File: src/rtl/calculator_pkg.sv
// Shared stage encodings for the calculator front end.
//
// Used by the stage selector here and by the downstream capture and display
// logic, so that every block agrees on what each OUT_stage value means.
//   STAGE_NUM1   = 0 : waiting for operand 1
//   STAGE_NUM2   = 1 : waiting for operand 2
//   STAGE_OP     = 2 : waiting for the operation code
//   STAGE_RESULT = 3 : result on display
package calculator_pkg;

  localparam logic [1:0] STAGE_NUM1   = 2'd0;
  localparam logic [1:0] STAGE_NUM2   = 2'd1;
  localparam logic [1:0] STAGE_OP     = 2'd2;
  localparam logic [1:0] STAGE_RESULT = 2'd3;

  typedef enum logic [1:0] {
    S_NUM1   = STAGE_NUM1,
    S_NUM2   = STAGE_NUM2,
    S_OP     = STAGE_OP,
    S_RESULT = STAGE_RESULT
  } stage_t;

  // Forward step used when a store pulse completes (never called from RESULT).
  function automatic stage_t next_stage(stage_t s);
    case (s)
      S_NUM1:  next_stage = S_NUM2;
      S_NUM2:  next_stage = S_OP;
      default: next_stage = S_RESULT;
    endcase
  endfunction

  // Backward step for the optional back button (never called from NUM1).
  function automatic stage_t prev_stage(stage_t s);
    case (s)
      S_RESULT: prev_stage = S_OP;
      S_OP:     prev_stage = S_NUM2;
      default:  prev_stage = S_NUM1;
    endcase
  endfunction

endpackage

File: src/rtl/calculator_stage_selector_if.sv
// Button and status bundle between the stage selector and its surroundings.
//
// Signals:
//   IN_next_button            raw "next" button, high = pressed
//   IN_back_button            raw "back" button (only used with STAGE_BACK_EN)
//   OUT_store_num1            store pulse for operand 1
//   OUT_store_num2            store pulse for operand 2
//   OUT_store_operation_code  store pulse for the opcode
//   OUT_stage                 current stage (calculator_pkg encodings)
//   OUT_show_result           high while in the RESULT stage
//   OUT_new_calc              one-cycle pulse on RESULT -> NUM1
//   OUT_busy                  high while any store pulse is active
// Modports:
//   master : the side that drives the buttons and watches the status
//   slave  : the stage selector itself
interface calculator_stage_selector_if;

  logic       IN_next_button;
  logic       IN_back_button;
  logic       OUT_store_num1;
  logic       OUT_store_num2;
  logic       OUT_store_operation_code;
  logic [1:0] OUT_stage;
  logic       OUT_show_result;
  logic       OUT_new_calc;
  logic       OUT_busy;

  modport master (
    output IN_next_button, IN_back_button,
    input  OUT_store_num1, OUT_store_num2, OUT_store_operation_code,
    input  OUT_stage, OUT_show_result, OUT_new_calc, OUT_busy
  );

  modport slave (
    input  IN_next_button, IN_back_button,
    output OUT_store_num1, OUT_store_num2, OUT_store_operation_code,
    output OUT_stage, OUT_show_result, OUT_new_calc, OUT_busy
  );

endinterface

File: src/rtl/calculator_stage_selector_debouncer.sv
// button_debouncer: synchroniser + debouncer + press detector for one button.
//
// Ports:
//   IN_clk     system clock
//   IN_reset   synchronous active-high reset
//   IN_button  raw asynchronous, bouncing button (high = pressed)
//   OUT_level  accepted (debounced) button level
//   OUT_press  one-cycle pulse on the accepted 0->1 transition
//
// The accepted level changes only after the synchronised input has disagreed
// with it for DEBOUNCE_CYCLES consecutive cycles; any agreeing cycle restarts
// the count. OUT_press is asserted in the same cycle OUT_level first reads 1.
module button_debouncer #(
  parameter int DEBOUNCE_CYCLES = 1000000
) (
  input  logic IN_clk,
  input  logic IN_reset,
  input  logic IN_button,
  output logic OUT_level,
  output logic OUT_press
);

  localparam int CW = $clog2(DEBOUNCE_CYCLES + 1);
  localparam logic [CW-1:0] CNT_LAST = CW'(DEBOUNCE_CYCLES - 1);

  logic [1:0]    sync_reg;
  logic          level_reg;
  logic          press_reg;
  logic [CW-1:0] cnt_reg;

  always_ff @(posedge IN_clk) begin
    if (IN_reset) begin
      sync_reg  <= 2'b00;
      level_reg <= 1'b0;
      press_reg <= 1'b0;
      cnt_reg   <= '0;
    end else begin
      sync_reg  <= {sync_reg[0], IN_button};
      press_reg <= 1'b0;
      if (sync_reg[1] == level_reg) begin
        cnt_reg <= '0;
      end else if (cnt_reg == CNT_LAST) begin
        // This is the DEBOUNCE_CYCLES-th disagreeing cycle: accept it.
        level_reg <= sync_reg[1];
        press_reg <= sync_reg[1];
        cnt_reg   <= '0;
      end else begin
        cnt_reg <= cnt_reg + 1'b1;
      end
    end
  end

  assign OUT_level = level_reg;
  assign OUT_press = press_reg;

endmodule

File: src/rtl/calculator_stage_selector.sv
// calculator_stage_selector: sequencer in front of the calculator capture
// stage.
//
// Debounces the "next" button and steps NUM1 -> NUM2 -> OP -> RESULT -> NUM1.
// In the three entry stages a press fires a STORE_PULSE_CYCLES-wide store
// pulse on the matching line; the stage advances on the edge where that pulse
// falls. In RESULT a press returns to NUM1 with a one-cycle OUT_new_calc.
// Presses arriving while a store pulse is active are dropped.
//
// Ports:
//   IN_clk    system clock
//   IN_reset  synchronous active-high reset
//   bus       calculator_stage_selector_if.slave (buttons in, status out)
//
// Optional build macro STAGE_BACK_EN: adds a debounced back button that steps
// RESULT->OP, OP->NUM2, NUM2->NUM1 when idle; next wins over a simultaneous
// back. Without the macro IN_back_button is ignored.
module calculator_stage_selector
  import calculator_pkg::*;
#(
  parameter int DEBOUNCE_CYCLES    = 1000000,
  parameter int STORE_PULSE_CYCLES = 4
) (
  input  logic                         IN_clk,
  input  logic                         IN_reset,
  calculator_stage_selector_if.slave   bus
);

  localparam int PW = $clog2(STORE_PULSE_CYCLES + 1);
  localparam logic [PW-1:0] PULSE_LAST = PW'(STORE_PULSE_CYCLES);

  logic          next_press;
  logic          next_level_unused;
  logic          back_press;
  stage_t        state_reg;
  logic [2:0]    store_reg;   // one-hot by stage: [0]=num1 [1]=num2 [2]=op
  logic [PW-1:0] pulse_cnt_reg;
  logic          new_calc_reg;

  button_debouncer #(
    .DEBOUNCE_CYCLES (DEBOUNCE_CYCLES)
  ) u_next_debouncer (
    .IN_clk    (IN_clk),
    .IN_reset  (IN_reset),
    .IN_button (bus.IN_next_button),
    .OUT_level (next_level_unused),
    .OUT_press (next_press)
  );

`ifdef STAGE_BACK_EN
  logic back_level_unused;

  button_debouncer #(
    .DEBOUNCE_CYCLES (DEBOUNCE_CYCLES)
  ) u_back_debouncer (
    .IN_clk    (IN_clk),
    .IN_reset  (IN_reset),
    .IN_button (bus.IN_back_button),
    .OUT_level (back_level_unused),
    .OUT_press (back_press)
  );
`else
  logic back_button_unused;
  assign back_button_unused = bus.IN_back_button;
  assign back_press         = 1'b0;
`endif

  always_ff @(posedge IN_clk) begin
    if (IN_reset) begin
      state_reg     <= S_NUM1;
      store_reg     <= 3'b000;
      pulse_cnt_reg <= '0;
      new_calc_reg  <= 1'b0;
    end else begin
      new_calc_reg <= 1'b0;
      if (store_reg != 3'b000) begin
        // Pulse in progress: every button event in this window is discarded.
        if (pulse_cnt_reg == PULSE_LAST) begin
          store_reg     <= 3'b000;
          pulse_cnt_reg <= '0;
          state_reg     <= next_stage(state_reg);
        end else begin
          pulse_cnt_reg <= pulse_cnt_reg + 1'b1;
        end
      end else if (next_press) begin
        if (state_reg == S_RESULT) begin
          state_reg    <= S_NUM1;
          new_calc_reg <= 1'b1;
        end else begin
          store_reg     <= 3'b001 << state_reg;
          pulse_cnt_reg <= PW'(1);
        end
      end else if (back_press && state_reg != S_NUM1) begin
        state_reg <= prev_stage(state_reg);
      end
    end
  end

  assign bus.OUT_store_num1           = store_reg[0];
  assign bus.OUT_store_num2           = store_reg[1];
  assign bus.OUT_store_operation_code = store_reg[2];
  assign bus.OUT_stage                = state_reg;
  assign bus.OUT_show_result          = (state_reg == S_RESULT);
  assign bus.OUT_new_calc             = new_calc_reg;
  assign bus.OUT_busy                 = |store_reg;

endmodule

File: src/flat_wrapper.sv
// flat-port wrapper written by rule: the top's interface ports become plain ports
module calculator_stage_selector_flat import calculator_pkg::*;
#(
  parameter int DEBOUNCE_CYCLES    = 1000000,
  parameter int STORE_PULSE_CYCLES = 4
)
  (IN_clk, IN_reset, bus_IN_next_button, bus_IN_back_button, bus_OUT_store_num1, bus_OUT_store_num2, bus_OUT_store_operation_code, bus_OUT_stage, bus_OUT_show_result, bus_OUT_new_calc, bus_OUT_busy);
  calculator_stage_selector_if bus_i ();
  input  logic IN_clk;
  input  logic IN_reset;
  input wire logic [$bits(bus_i.IN_next_button)-1:0] bus_IN_next_button;
  input wire logic [$bits(bus_i.IN_back_button)-1:0] bus_IN_back_button;
  output wire logic [$bits(bus_i.OUT_store_num1)-1:0] bus_OUT_store_num1;
  output wire logic [$bits(bus_i.OUT_store_num2)-1:0] bus_OUT_store_num2;
  output wire logic [$bits(bus_i.OUT_store_operation_code)-1:0] bus_OUT_store_operation_code;
  output wire logic [$bits(bus_i.OUT_stage)-1:0] bus_OUT_stage;
  output wire logic [$bits(bus_i.OUT_show_result)-1:0] bus_OUT_show_result;
  output wire logic [$bits(bus_i.OUT_new_calc)-1:0] bus_OUT_new_calc;
  output wire logic [$bits(bus_i.OUT_busy)-1:0] bus_OUT_busy;
  assign bus_i.IN_next_button = bus_IN_next_button;
  assign bus_i.IN_back_button = bus_IN_back_button;
  assign bus_OUT_store_num1 = bus_i.OUT_store_num1;
  assign bus_OUT_store_num2 = bus_i.OUT_store_num2;
  assign bus_OUT_store_operation_code = bus_i.OUT_store_operation_code;
  assign bus_OUT_stage = bus_i.OUT_stage;
  assign bus_OUT_show_result = bus_i.OUT_show_result;
  assign bus_OUT_new_calc = bus_i.OUT_new_calc;
  assign bus_OUT_busy = bus_i.OUT_busy;
  calculator_stage_selector #(.DEBOUNCE_CYCLES(DEBOUNCE_CYCLES), .STORE_PULSE_CYCLES(STORE_PULSE_CYCLES)) u_core (.IN_clk(IN_clk), .IN_reset(IN_reset), .bus(bus_i));
endmodule
File: config.mk
export PLATFORM = ihp-sg13g2
export DESIGN_NAME = calculator_stage_selector_flat
export DESIGN_NICKNAME = d
export VERILOG_FILES = /design/src/rtl/calculator_pkg.sv /design/src/rtl/calculator_stage_selector_if.sv /design/src/rtl/calculator_stage_selector_debouncer.sv /design/src/rtl/calculator_stage_selector.sv /design/src/flat_wrapper.sv
export SDC_FILE = /design/constraint.sdc
export NUM_CORES = 1
export LEC_CHECK = 0
export BUFFER_PORTS_ARGS = -buffer_cell sg13g2_buf_2
export CORE_MARGIN = 20
export CORE_UTILIZATION = 25
export CTS_BUF_LIST = sg13g2_buf_8
export DETAILED_ROUTE_END_ITERATION = 12
export GPL_TIMING_DRIVEN = 0
export PLACE_DENSITY = 0.38
export SYNTH_ARGS = -nofsm -noshare
export SYNTH_HDL_FRONTEND = slang
export SYNTH_SLANG_ARGS = --single-unit
export TNS_END_PERCENT = 1
File: constraint.sdc
create_clock -name IN_clk -period 2.8 [get_ports IN_clk]
set_input_delay 0.28 -clock IN_clk [delete_from_list [all_inputs] [get_ports IN_clk]]
set_output_delay 0.28 -clock IN_clk [all_outputs]
set_load 0.01 [all_outputs]
-- After elaboration in Yosys (flattened, before gate mapping)
Index checks and enable logic that the tools add are counted.
- register bits: 33
- bits in latches: 0
- bits in writable memories: 0
- ROM bits: 0
- input bits: 4
- output and inout bits: 8
- memories kept: 0
- add/subtract/negate cells: 2
- multiply operators: 0
- divide/modulo/power cells: 0
- magnitude comparators: 0
- equal/unequal tests: 7
- shift operators: 1
- multiplexer cells: 14
- bitwise gates (word level): 3
- reductions and logical operators: 12
- operators with widths (cell ; number):
    3-bit two-way mux ; 8
    20-bit by 1-bit adder with 20-bit output, second input constant ; 1
    20-bit equality test, second input constant ; 1
    3-bit OR reduction ; 4
    2-bit two-way mux ; 4
    3-bit AND reduction ; 2
    2-bit one-hot mux with 2 select lines ; 1
    2-bit AND reduction ; 2
    2-bit nonzero test ; 2
    3-bit by 1-bit adder with 3-bit output, second input constant ; 1
    3-bit equality test, second input constant ; 1
    1-bit inverter ; 3
    3-bit nonzero test ; 1
    1-bit by 2-bit << shifter with 3-bit output, first input constant ; 1
    2-bit by 1-bit equality test with 1-bit output, second input constant ; 1
    2-bit equality test, second input constant ; 1
    2-bit logical NOT ; 1
    2-bit by 1-bit inequality test with 1-bit output, second input constant ; 1
    2-bit inequality test, second input constant ; 1
    1-bit equality test ; 1
    1-bit two-way mux ; 1

-- Depth between registers and ports, before layout
Gate-level depths: netlist of run 1.
- depth in word-level cells: 4
- mapped depth: 6
- mapped depth without buffers: 5

-- By module
Synthesis of run 1 repeated with hierarchy kept, for this count alone.
- cells, all modules: 159
- area, all modules: 2899.3 µm²
- by module, submodules not included (module ; instances ; cells each ; area each (µm²) ; seq. area each (µm²)):
    button_debouncer ; 1 ; 109 ; 2070.2 ; 1175.7
    calculator_stage_selector ; 1 ; 50 ; 829.0 ; 440.9

-- Worst setup path before layout of run 1
OpenSTA, ideal clock, no wires.
- kind: reg2reg
- from: register u_core.u_next_debouncer.cnt_reg[0]
- to: register u_core.u_next_debouncer.cnt_reg[13]
- arrival: 1.151 ns
- data required time: 2.680 ns
- setup slack: 1.529 ns
- cell stages (with the launch flop): 7
- buffers on the path: 1
- path through: dfrbpq_1 -> nand4_1 -> nor2_2 -> nand4_1 -> nand2_2 -> buf_8 -> nor2_1
- longest elaborated chain between the ends: 2
- ends and longest elaborated chain (element ; line ; RTL):
    start: declaration ; calculator_stage_selector_debouncer.sv:29 ; logic [CW-1:0] cnt_reg;
    start signal: assignment ; calculator_stage_selector_debouncer.sv:48 ; cnt_reg <= cnt_reg + 1'b1;
    branches (longest 2 deep; another with 20-bit by 1-bit adder with 20-bit output) ; -- ;
Several ways; the timed one is not identified.
A chain may end at the register's enable or synchronous reset.

-- Worst setup path after layout of run 1
- from: register u_core.u_next_debouncer.cnt_reg[0]
- to: register u_core.u_next_debouncer.cnt_reg[9]
The elaborated chain is that of the path after synthesis.

==> impl_metrics.ini, run 1 <==
[outcome]
outcome = finished, final reports clean

[clock_network]
cts_sinks = 33
numCtsBuffers = 9
cts.path.max_buffers = 2
clkLatencyLatePin_ns = 0.17
cts_htree_levels = 3
ctsResizeCount = 0
clock-root-buffer = buf_8
cts_hold_repair.buffers = 0
cts_setup_buffers = 0
clkTransAtPathRegs_ns = 0.03
cts_tree = done

[setup_path]
path_max_fanout = 8
r2r_start = u_core.u_next_debouncer.cnt_reg[0]$_SDFF_PP0_
cp-end-kind = flop
cp.required_ns = 2.85
critPathLaunchType = flop
crit_start = u_core.u_next_debouncer.cnt_reg[0]$_SDFF_PP0_
timing.rr.end = u_core.u_next_debouncer.cnt_reg[9]$_SDFF_PP0_
r2r_slack_ns = 0.89
worstPathArrival_ns = 1.96
ff2ff_path_depth = 8
path_class = reg2reg

[sta]
setup-tns-final_ns = 0
rsz0062_at_grt = false
finalHoldViolations = 0
tightest_slew_ns = 0.451
drv_fanout = 0
fmax_mhz = 523
finalCriticalPeriod_ns = 1.91
post-route-period-util_pct = 68.3
slew_violations = 0
setup_viol = 0
slew_headroom_pct = 82.0
fin_skew_ns = 0.00104
whs_ns = 0.260

[synthesis]
yosysMostFrequentCell = dfrbpq_1
synth.top_cells.by_count = dfrbpq_1, nor2_1, xor2_1
synth_ff_type = dfrbpq_1
synthDistinctLibCells = 28
netlist_area_um2 = 2850
yosys_warnings = 1
yosys.area.top_type_share_pct = 56.8
yosysSeqAreaShare_pct = 56.8
synth_seq_cells = 33
synth_area_leaders = dfrbpq_1, nor2_1, xor2_1
synth_top_area_cell = dfrbpq_1
avgSynthCellArea_um2 = 18.1
synthCells = 157

[floorplan]
core-area_um2 = 10800
initial_utilization_pct = 26.3
rows = 27
fp.dieArea_um2 = 21500
tap_cells = 0
die_w_um = 147
ios = 12
die_h_um = 147

[detailed_routing]
postRouteAntennaNets = 0
dr_total_vias = 1154
drt_wl_total_um = 4350
dr.pass1.iters = 4
wire_per_inst_um = 20.0
drt_iter0_drc = 57
avgViaCountPerCell = 5.29
post-route-drc-count = 0

[power]
power_density_nw_per_um2 = 302
vdd_ir_drop_max_mv = 1.27
p_leak_nw = 472

[place]
place_area_um2 = 3190
place_hpwl_um = 3210
portBuffers = 10
place_congestion = 0.461

[grt]
grt_pass1_vias = 1231
antenna_found_initial = 0
grt_pass1_wl_um = 7290
gr-usage-all-layers_pct = 3.10
gr-total-overflow = 0
grt_max_degree = 9

[flow_run]
max_cap_viol_count = 0

[finish]
utilization_pct = 31.8
area_delta_synth_final_pct = 20.9
num_antenna_cells = 0
multi_input_area_um2 = 1150
nets = 217
fin_area_um2 = 3440
largest_reg_flops = 20
fill_cells = 715
regArea_um2 = 1620
layout-drive-gt1-share_pct = 11.0

[hold_path]
hold_class = reg2reg
hold_start = u_core.u_next_debouncer.sync_reg[0]$_SDFF_PP0_
hold_depth = 1
holdPathEnd = u_core.u_next_debouncer.sync_reg[1]$_SDFF_PP0_
how the worst max path moves through the flow:
stage                                                                 to  slack, ns  cells past startpoint
after floorplan           u_core.u_next_debouncer.cnt_reg[13]$_SDFF_PP0_       1.53                      6
after global placement    u_core.u_next_debouncer.cnt_reg[12]$_SDFF_PP0_       1.15                      6
after detailed placement   u_core.u_next_debouncer.cnt_reg[9]$_SDFF_PP0_       0.79                      8
after CTS                  u_core.u_next_debouncer.cnt_reg[9]$_SDFF_PP0_       0.79                      8
after global routing       u_core.u_next_debouncer.cnt_reg[9]$_SDFF_PP0_       0.62                      8
final                      u_core.u_next_debouncer.cnt_reg[9]$_SDFF_PP0_       0.89                      8
cell usage in the layout (no fill, tap or decap):
| cell type | synthesis | layout |
|---|---|---|
| xnor2_1 | 7 | 7 |
| nand2b_1 | 4 | 4 |
| buf_1 | 1 | 4 |
| xor2_1 | 13 | 13 |
| nand3b_1 | 3 | 3 |
| tiehi | 1 | 33 |
| nor4_1 | 4 | 4 |
| nand2_2 | 1 | 1 |
| and3_1 | 1 | 1 |
| a21o_1 | 1 | 1 |
| nand2_1 | 8 | 8 |
| a22oi_1 | 6 | 6 |
| a221oi_1 | 1 | 1 |
| nor2_2 | 1 | 1 |
| and2_1 | 2 | 2 |
| buf_2 | 0 | 10 |
| o21ai_1 | 3 | 3 |
| mux2_2 | 1 | 1 |
| nand4_1 | 5 | 5 |
| dfrbpq_1 | 33 | 33 |
| or3_1 | 1 | 1 |
| nor4_2 | 1 | 1 |
| inv_1 | 7 | 14 |
| nor2b_1 | 6 | 6 |
| buf_8 | 1 | 10 |
| nor3_1 | 2 | 2 |
| a21oi_1 | 3 | 3 |
| nand3_1 | 9 | 9 |
| nor2_1 | 31 | 31 |
kinds of logic (layout without fill, tap and decap cells):
family | after synthesis | count (layout) | synth area share [%]
buf+inv | 9 | 38 | 2.42
other cells | 1 | 33 | 0.255
xor+xnor | 20 | 20 | 10.2
mux | 1 | 1 | 0.701
compound gates | 14 | 14 | 5.15
flops | 33 | 33 | 56.8
simple gates | 79 | 79 | 24.5
layout make-up:
type,instances,area share [%]
inverter,7,1.11
clock buffer,9,6.17
tie,33,6.96
clock inverter,7,1.11
buffer,2,0.896
multi-input combinational,114,33.5
sequential,33,47.0
timing repair buffer,13,3.27
per-stage QoR:
step,instances,power [mW],setup WS [ns]
3_5_place_dp,202,0.658,0.794
6_report,218,1.04,0.888
3_3_place_gp,199,0.658,1.15
4_1_cts,218,1.05,0.791
2_1_floorplan,189,0.655,1.53
5_1_grt,218,1.07,0.621
worst max-delay path: stages (launching register included):
cell and delay [ns]:
dfrbpq_1 0.22, nand4_1 0.36, nor2_2 0.24, nand4_1 0.29, nand2_2 0.09, buf_1 0.20
buf_8 0.13, buf_1 0.17, nor2_1 0.08
report_power, final:
group | switching (mW) | internal [mW]
logic | 0.00910 | 0.00324
clock network | 0.142 | 0.243
registers | 0.000666 | 0.640
total | 0.151 | 0.886
routing by layer:
layer	vias up	GRT usage (%)	wire length (um)
Metal1	641	-	-
Metal3	6	5.25	1970
Metal5	-	0	0
Metal4	0	0	13
Metal2	507	7.37	2360
Note: power is estimated with default switching activity, not from simulation.
==> run 2: changes to the inputs <==
- clock period: 2.8 -> 1.82 ns (I/O delays scaled with it)
==> run 2 against run 1 <==
First-iteration DRC count is 5.3% lower. Via count is 1.3% higher. Non-clock buffer count is 3 higher. Final area is 0.69% higher. Total power is 54% higher. Combinational power is 53% higher. Sequential power is 54% higher. Critical path type unchanged. Critical endpoint unchanged.
==> impl_metrics.ini, run 2 (synthesis gave the netlist of run 1 again) <==
[power]
swShare_pct = 14.6
power_density_nw_per_um2 = 461
vdd_ir_drop_max_mv = 1.95
clkPwrFrac_pct = 37.1
switchingPower_uw = 233
p_int_mw = 1.36
pwr-share-seq_pct = 61.7
p_leak_nw = 470
combPwrFrac_pct = 1.2
fin_total_pwr_mw = 1.60

[floorplan]
rows = 27
core-area_um2 = 10800
ios = 12
tap_cells = 0
initial_utilization_pct = 26.3
die_h_um = 147
fp.dieArea_um2 = 21500
die_w_um = 147

[finish]
num_antenna_cells = 0
fill_cells = 717
final_cell_mix = dfrbpq_1, tiehi, nor2_1, inv_1, xor2_1
area_delta_synth_final_pct = 21.7
regArea_um2 = 1620
nets = 220
multi_input_area_um2 = 1150
layout-drive-gt1-share_pct = 11.3
largest_reg_flops = 20
fin_area_um2 = 3470

[clock_network]
ctsResizeCount = 0
cts_htree_levels = 3
clock-root-buffer = buf_8
cts_tree = done
clkTransAtPathRegs_ns = 0.03
cts_sinks = 33
clkLatencyLatePin_ns = 0.17
numCtsBuffers = 9
cts.path.max_buffers = 2

[place]
place_hpwl_um = 3210
portBuffers = 10
place_area_um2 = 3190
place_congestion = 0.461

[setup_path]
crit_chain = nand4_1 > buf_2 > nor2_2 > nand4_1 > nand2_2 > buf_1 > buf_8 > buf_1 > nor2_1
critPathLaunchType = flop
crit_slowest_cell = nand4_1
path_class = reg2reg
cp.buffers_inverters = 4
cp.required_ns = 1.87
path_max_fanout = 8
worstPathArrival_ns = 1.66
slowest_delay_ns = 0.23
cp-end-kind = flop
critPathTopFamily = simple AND/OR/NAND/NOR gates

[outcome]
outcome = finished, final reports clean

[detailed_routing]
drt_iter0_drc = 54
avgViaCountPerCell = 5.29
drt_wl_total_um = 4420
postRouteAntennaNets = 0
wire_per_inst_um = 20.0
dr_total_vias = 1169
dr.pass1.iters = 4
post-route-drc-count = 0

[sta]
setup-tns-final_ns = 0
fin_skew_ns = 0.00104
post-route-period-util_pct = 88.8
finalHoldViolations = 0
setup_viol = 0
slew_violations = 0
rsz0062_at_grt = false
slew_headroom_pct = 82.0
whs_ns = 0.167
finalCriticalPeriod_ns = 1.62
drv_fanout = 0
fmax_mhz = 619
tightest_slew_ns = 0.451

[grt]
gr-total-overflow = 0
antenna_found_initial = 0
grt_pass1_wl_um = 7320
grt_max_degree = 9
gr-usage-all-layers_pct = 3.11
grt_pass1_vias = 1236

[flow_run]
max_cap_viol_count = 0

[hold_path]
hold_class = in2reg
==> run 2: changes by cell type in the layout (fill, tap and decap cells not counted), sizes merged <==
cell	before	now
buf	24	27
==> run 2: power by group through the flow <==
stage               sequential [mW]  clock [mW]  combinational, mW
floorplan                     0.994           0             0.0130
global placement              0.994           0             0.0174
detailed placement            0.994           0             0.0185
CTS                           0.986       0.607             0.0186
global route                  0.985       0.635             0.0234
finish                        0.986       0.592             0.0190
==> run 2: per-layer routing <==
layer	GRT usage [%]	vias up	routed length [um]
Metal1	-	648	-
Metal2	7.41	515	2400
Metal3	5.29	6	2000
Metal4	0	0	13
Metal5	0	-	0
==> run 2: what timing repair did <==
| action | 4_1_cts | 5_1_grt |
|---|---|---|
| hold buffers | 0 | 0 |
| setup buffers | 2 | 1 |
| setup endpoints to repair | 8 | 8 |
| pin swaps | 1 | 1 |
==> run 2: metrics by stage <==
stage               instances  util, %  worst slack, ns
floorplan                 189        -            0.549
global placement          199     29.3            0.175
detailed placement        202     29.5           -0.186
CTS                       220     31.9           0.0842
global route              221     32.0           0.0504
finish                    221     32.0            0.204
==> run 2: worst paths after layout <==
| kind | start | end | slack [ns] | depth (start not counted) |
|---|---|---|---|---|
| worst min-delay path | bus_IN_next_button | u_core.u_next_debouncer.sync_reg[0]$_SDFF_PP0_ | 0.17 | 2 |
| worst min register to register | u_core.u_next_debouncer.sync_reg[0]$_SDFF_PP0_ | u_core.u_next_debouncer.sync_reg[1]$_SDFF_PP0_ | 0.26 | 1 |
| worst max register to register | u_core.u_next_debouncer.cnt_reg[1]$_SDFF_PP0_ | u_core.u_next_debouncer.cnt_reg[9]$_SDFF_PP0_ | 0.20 | 9 |
| worst max-delay path | u_core.u_next_debouncer.cnt_reg[1]$_SDFF_PP0_ | u_core.u_next_debouncer.cnt_reg[9]$_SDFF_PP0_ | 0.20 | 9 |
==> run 2: cell type report <==
class / instances / area share [%]
Inverter: 7 / 1.10
Tie cell: 33 / 6.91
Timing Repair Buffer: 16 / 3.93
Clock inverter: 7 / 1.10
Multi-Input combinational cell: 114 / 33.3
Sequential cell: 33 / 46.6
Clock buffer: 9 / 6.13
Buffer: 2 / 0.890
==> run 3: changes to the inputs <==
- SYNTH_HIERARCHICAL: unset -> 1
==> run 3 against run 2 <==
Worst setup slack got worse by 0.00076 ns. Die area increased by 1.3%. Wire length decreased by 2.3%. First-iteration DRC count decreased by 28%.
==> impl_metrics.ini, run 3 <==
[synthesis]
synth_area_leaders = dfrbpq_1, xnor2_1, nor2_1
synth_top_area_cell = dfrbpq_1
synthDistinctLibCells = 33
yosys_warnings = 5
synth_seq_cells = 33
yosys.area.top_type_share_pct = 55.8
avgSynthCellArea_um2 = 18.2
yosysSeqAreaShare_pct = 55.8
netlist_area_um2 = 2900
synth_ff_type = dfrbpq_1
yosysMostFrequentCell = dfrbpq_1
synth.top_cells.by_count = dfrbpq_1, nor2_1, xnor2_1
synthCells = 159

[detailed_routing]
wirelength_metal2_um = 2380
drt_wl_total_um = 4310
post-route-drc-count = 0
dr_total_vias = 1138
drt_iter0_drc = 39
wire_per_inst_um = 19.7
dr_wl_metal3_um = 1910
maxUsedRoutingLayer = Metal4
wl_metal4_um = 23
dr.pass1.iters = 4
avgViaCountPerCell = 5.20
postRouteAntennaNets = 0

[clock_network]
cts_setup_buffers = 0
numCtsBuffers = 9
clkTransAtPathRegs_ns = 0.03
ctsResizeCount = 0
cts_tree = done
cts_htree_levels = 3
clock-root-buffer = buf_8
cts.path.max_buffers = 2
cts_hold_repair.buffers = 0
clkLatencyLatePin_ns = 0.17
cts_sinks = 33

[place]
place_hpwl_um = 3190
place_congestion = 0.458
portBuffers = 10

[floorplan]
ios = 12
core-area_um2 = 11000
fp.dieArea_um2 = 21800
tap_cells = 0
die_w_um = 148
initial_utilization_pct = 26.4
rows = 27
die_h_um = 148

[grt]
grt_pass1_wl_um = 7010
antenna_found_initial = 0
grt_max_degree = 9
grt_pass1_vias = 1239
gr-usage-all-layers_pct = 3.03
gr-total-overflow = 0

[setup_path]
worstPathArrival_ns = 1.66
r2r_start = u_core/u_next_debouncer/cnt_reg[1]$_SDFF_PP0_
cp-end-kind = flop
worstSetupEndpoint = u_core/u_next_debouncer/cnt_reg[1]$_SDFF_PP0_
cp.required_ns = 1.87
ff2ff_path_depth = 9
timing.rr.end = u_core/u_next_debouncer/cnt_reg[1]$_SDFF_PP0_
r2r_slack_ns = 0.20
critPathLaunchType = flop
crit_start = u_core/u_next_debouncer/cnt_reg[1]$_SDFF_PP0_
path_max_fanout = 8
path_class = reg2reg

[power]
fin_total_pwr_mw = 1.59
p_leak_nw = 477
vdd_ir_drop_max_mv = 2.19
power_density_nw_per_um2 = 457

[sta]
rsz0062_at_grt = false
drv_fanout = 0
fin_skew_ns = 0.00175
tightest_slew_ns = 0.405
slew_headroom_pct = 83.8
setup_viol = 0
post-route-period-util_pct = 88.8
setup-tns-final_ns = 0
fmax_mhz = 619
finalCriticalPeriod_ns = 1.62
finalHoldViolations = 0
slew_violations = 0

[finish]
num_antenna_cells = 0
nets = 218
multi_input_area_um2 = 1170
final_cell_mix = dfrbpq_1, tiehi, nor2_1, inv_1, xnor2_1
area_delta_synth_final_pct = 20.3
layout-drive-gt1-share_pct = 14.2
regArea_um2 = 1620
utilization_pct = 31.8
largest_reg_flops = 20
fill_cells = 737

[outcome]
outcome = finished, final reports clean

[flow_run]
max_cap_viol_count = 0

[hold_path]
hold_class = in2reg
[run 3: changes by cell type after synthesis, moves of 4 or more]
| cell | before | now |
|---|---|---|
| and3_1 | 1 | 5 |
| nand3_1 | 9 | 4 |
| nor2_1 | 31 | 25 |
| xnor2_1 | 7 | 13 |
| xor2_1 | 13 | 8 |
[run 3: cell type report]
cell class	count	area share, %
flip-flops and latches	33	46.4
multi-input cells	111	33.5
tie cells	33	6.87
clock buffers	9	6.09
repair buffers	13	3.23
inverters	10	1.56
plain buffers	3	1.30
clock inverters	7	1.09
[run 3: power by group]
| group | switching, mW | internal (mW) | total [mW] |
|---|---|---|---|
| registers | 0.00102 | 0.985 | 0.986 |
| logic | 0.0135 | 0.00477 | 0.0183 |
| clock network | 0.214 | 0.374 | 0.588 |
| total | 0.229 | 1.36 | 1.59 |
[run 3: cells by family after synthesis]
family | after synthesis | synth area share (%)
AND/OR/NAND/NOR | 75 | 24.3
other | 2 | 0.501
AO/OA/AOI/OAI | 15 | 5.44
buffers and inverters | 13 | 3.44
flip-flops | 33 | 55.8
XOR/XNOR | 21 | 10.5
[run 3: critical path, cell delays in order, from the launching register on]
cell      delay (ns)
dfrbpq_1        0.21
nand4_1         0.14
buf_4           0.13
nor3_2          0.09
nand4_1         0.24
nand2_2         0.09
buf_1           0.21
buf_8           0.13
buf_1           0.17
nor2_1          0.08
[run 3: how the worst min path moves through the flow]
stage / start / to / slack (ns) / cells past startpoint
after floorplan: IN_reset / u_core/u_next_debouncer/OUT_level$_SDFFE_PP0P_ / 0.23 / 1
after global placement: u_core/u_next_debouncer/sync_reg[0]$_SDFF_PP0_ / u_core/u_next_debouncer/sync_reg[1]$_SDFF_PP0_ / 0.26 / 1
after detailed placement: u_core/u_next_debouncer/sync_reg[0]$_SDFF_PP0_ / u_core/u_next_debouncer/sync_reg[1]$_SDFF_PP0_ / 0.26 / 1
after CTS: bus_IN_next_button / u_core/u_next_debouncer/sync_reg[0]$_SDFF_PP0_ / 0.16 / 2
after global routing: bus_IN_next_button / u_core/u_next_debouncer/sync_reg[0]$_SDFF_PP0_ / 0.15 / 2
final: bus_IN_next_button / u_core/u_next_debouncer/sync_reg[0]$_SDFF_PP0_ / 0.17 / 2
[run 3: per-stage QoR]
| stage | setup WS [ns] | instance area [um^2] | std cells | hold WS (ns) |
|---|---|---|---|---|
| finish | 0.204 | 3490 | 219 | 0.167 |
| global route | 0.0185 | 3490 | 219 | 0.152 |
| CTS | 0.152 | 3490 | 219 | 0.155 |
| detailed placement | 0.161 | 3240 | 203 | 0.258 |
| global placement | 0.442 | 3220 | 200 | 0.255 |
| floorplan | 0.653 | 3120 | 190 | 0.235 |
[run 3: per-layer routing]
metal,track usage (%),vias up
Metal5,0,-
Metal4,0,0
Metal3,5.03,8
Metal2,7.37,485
Metal1,-,645
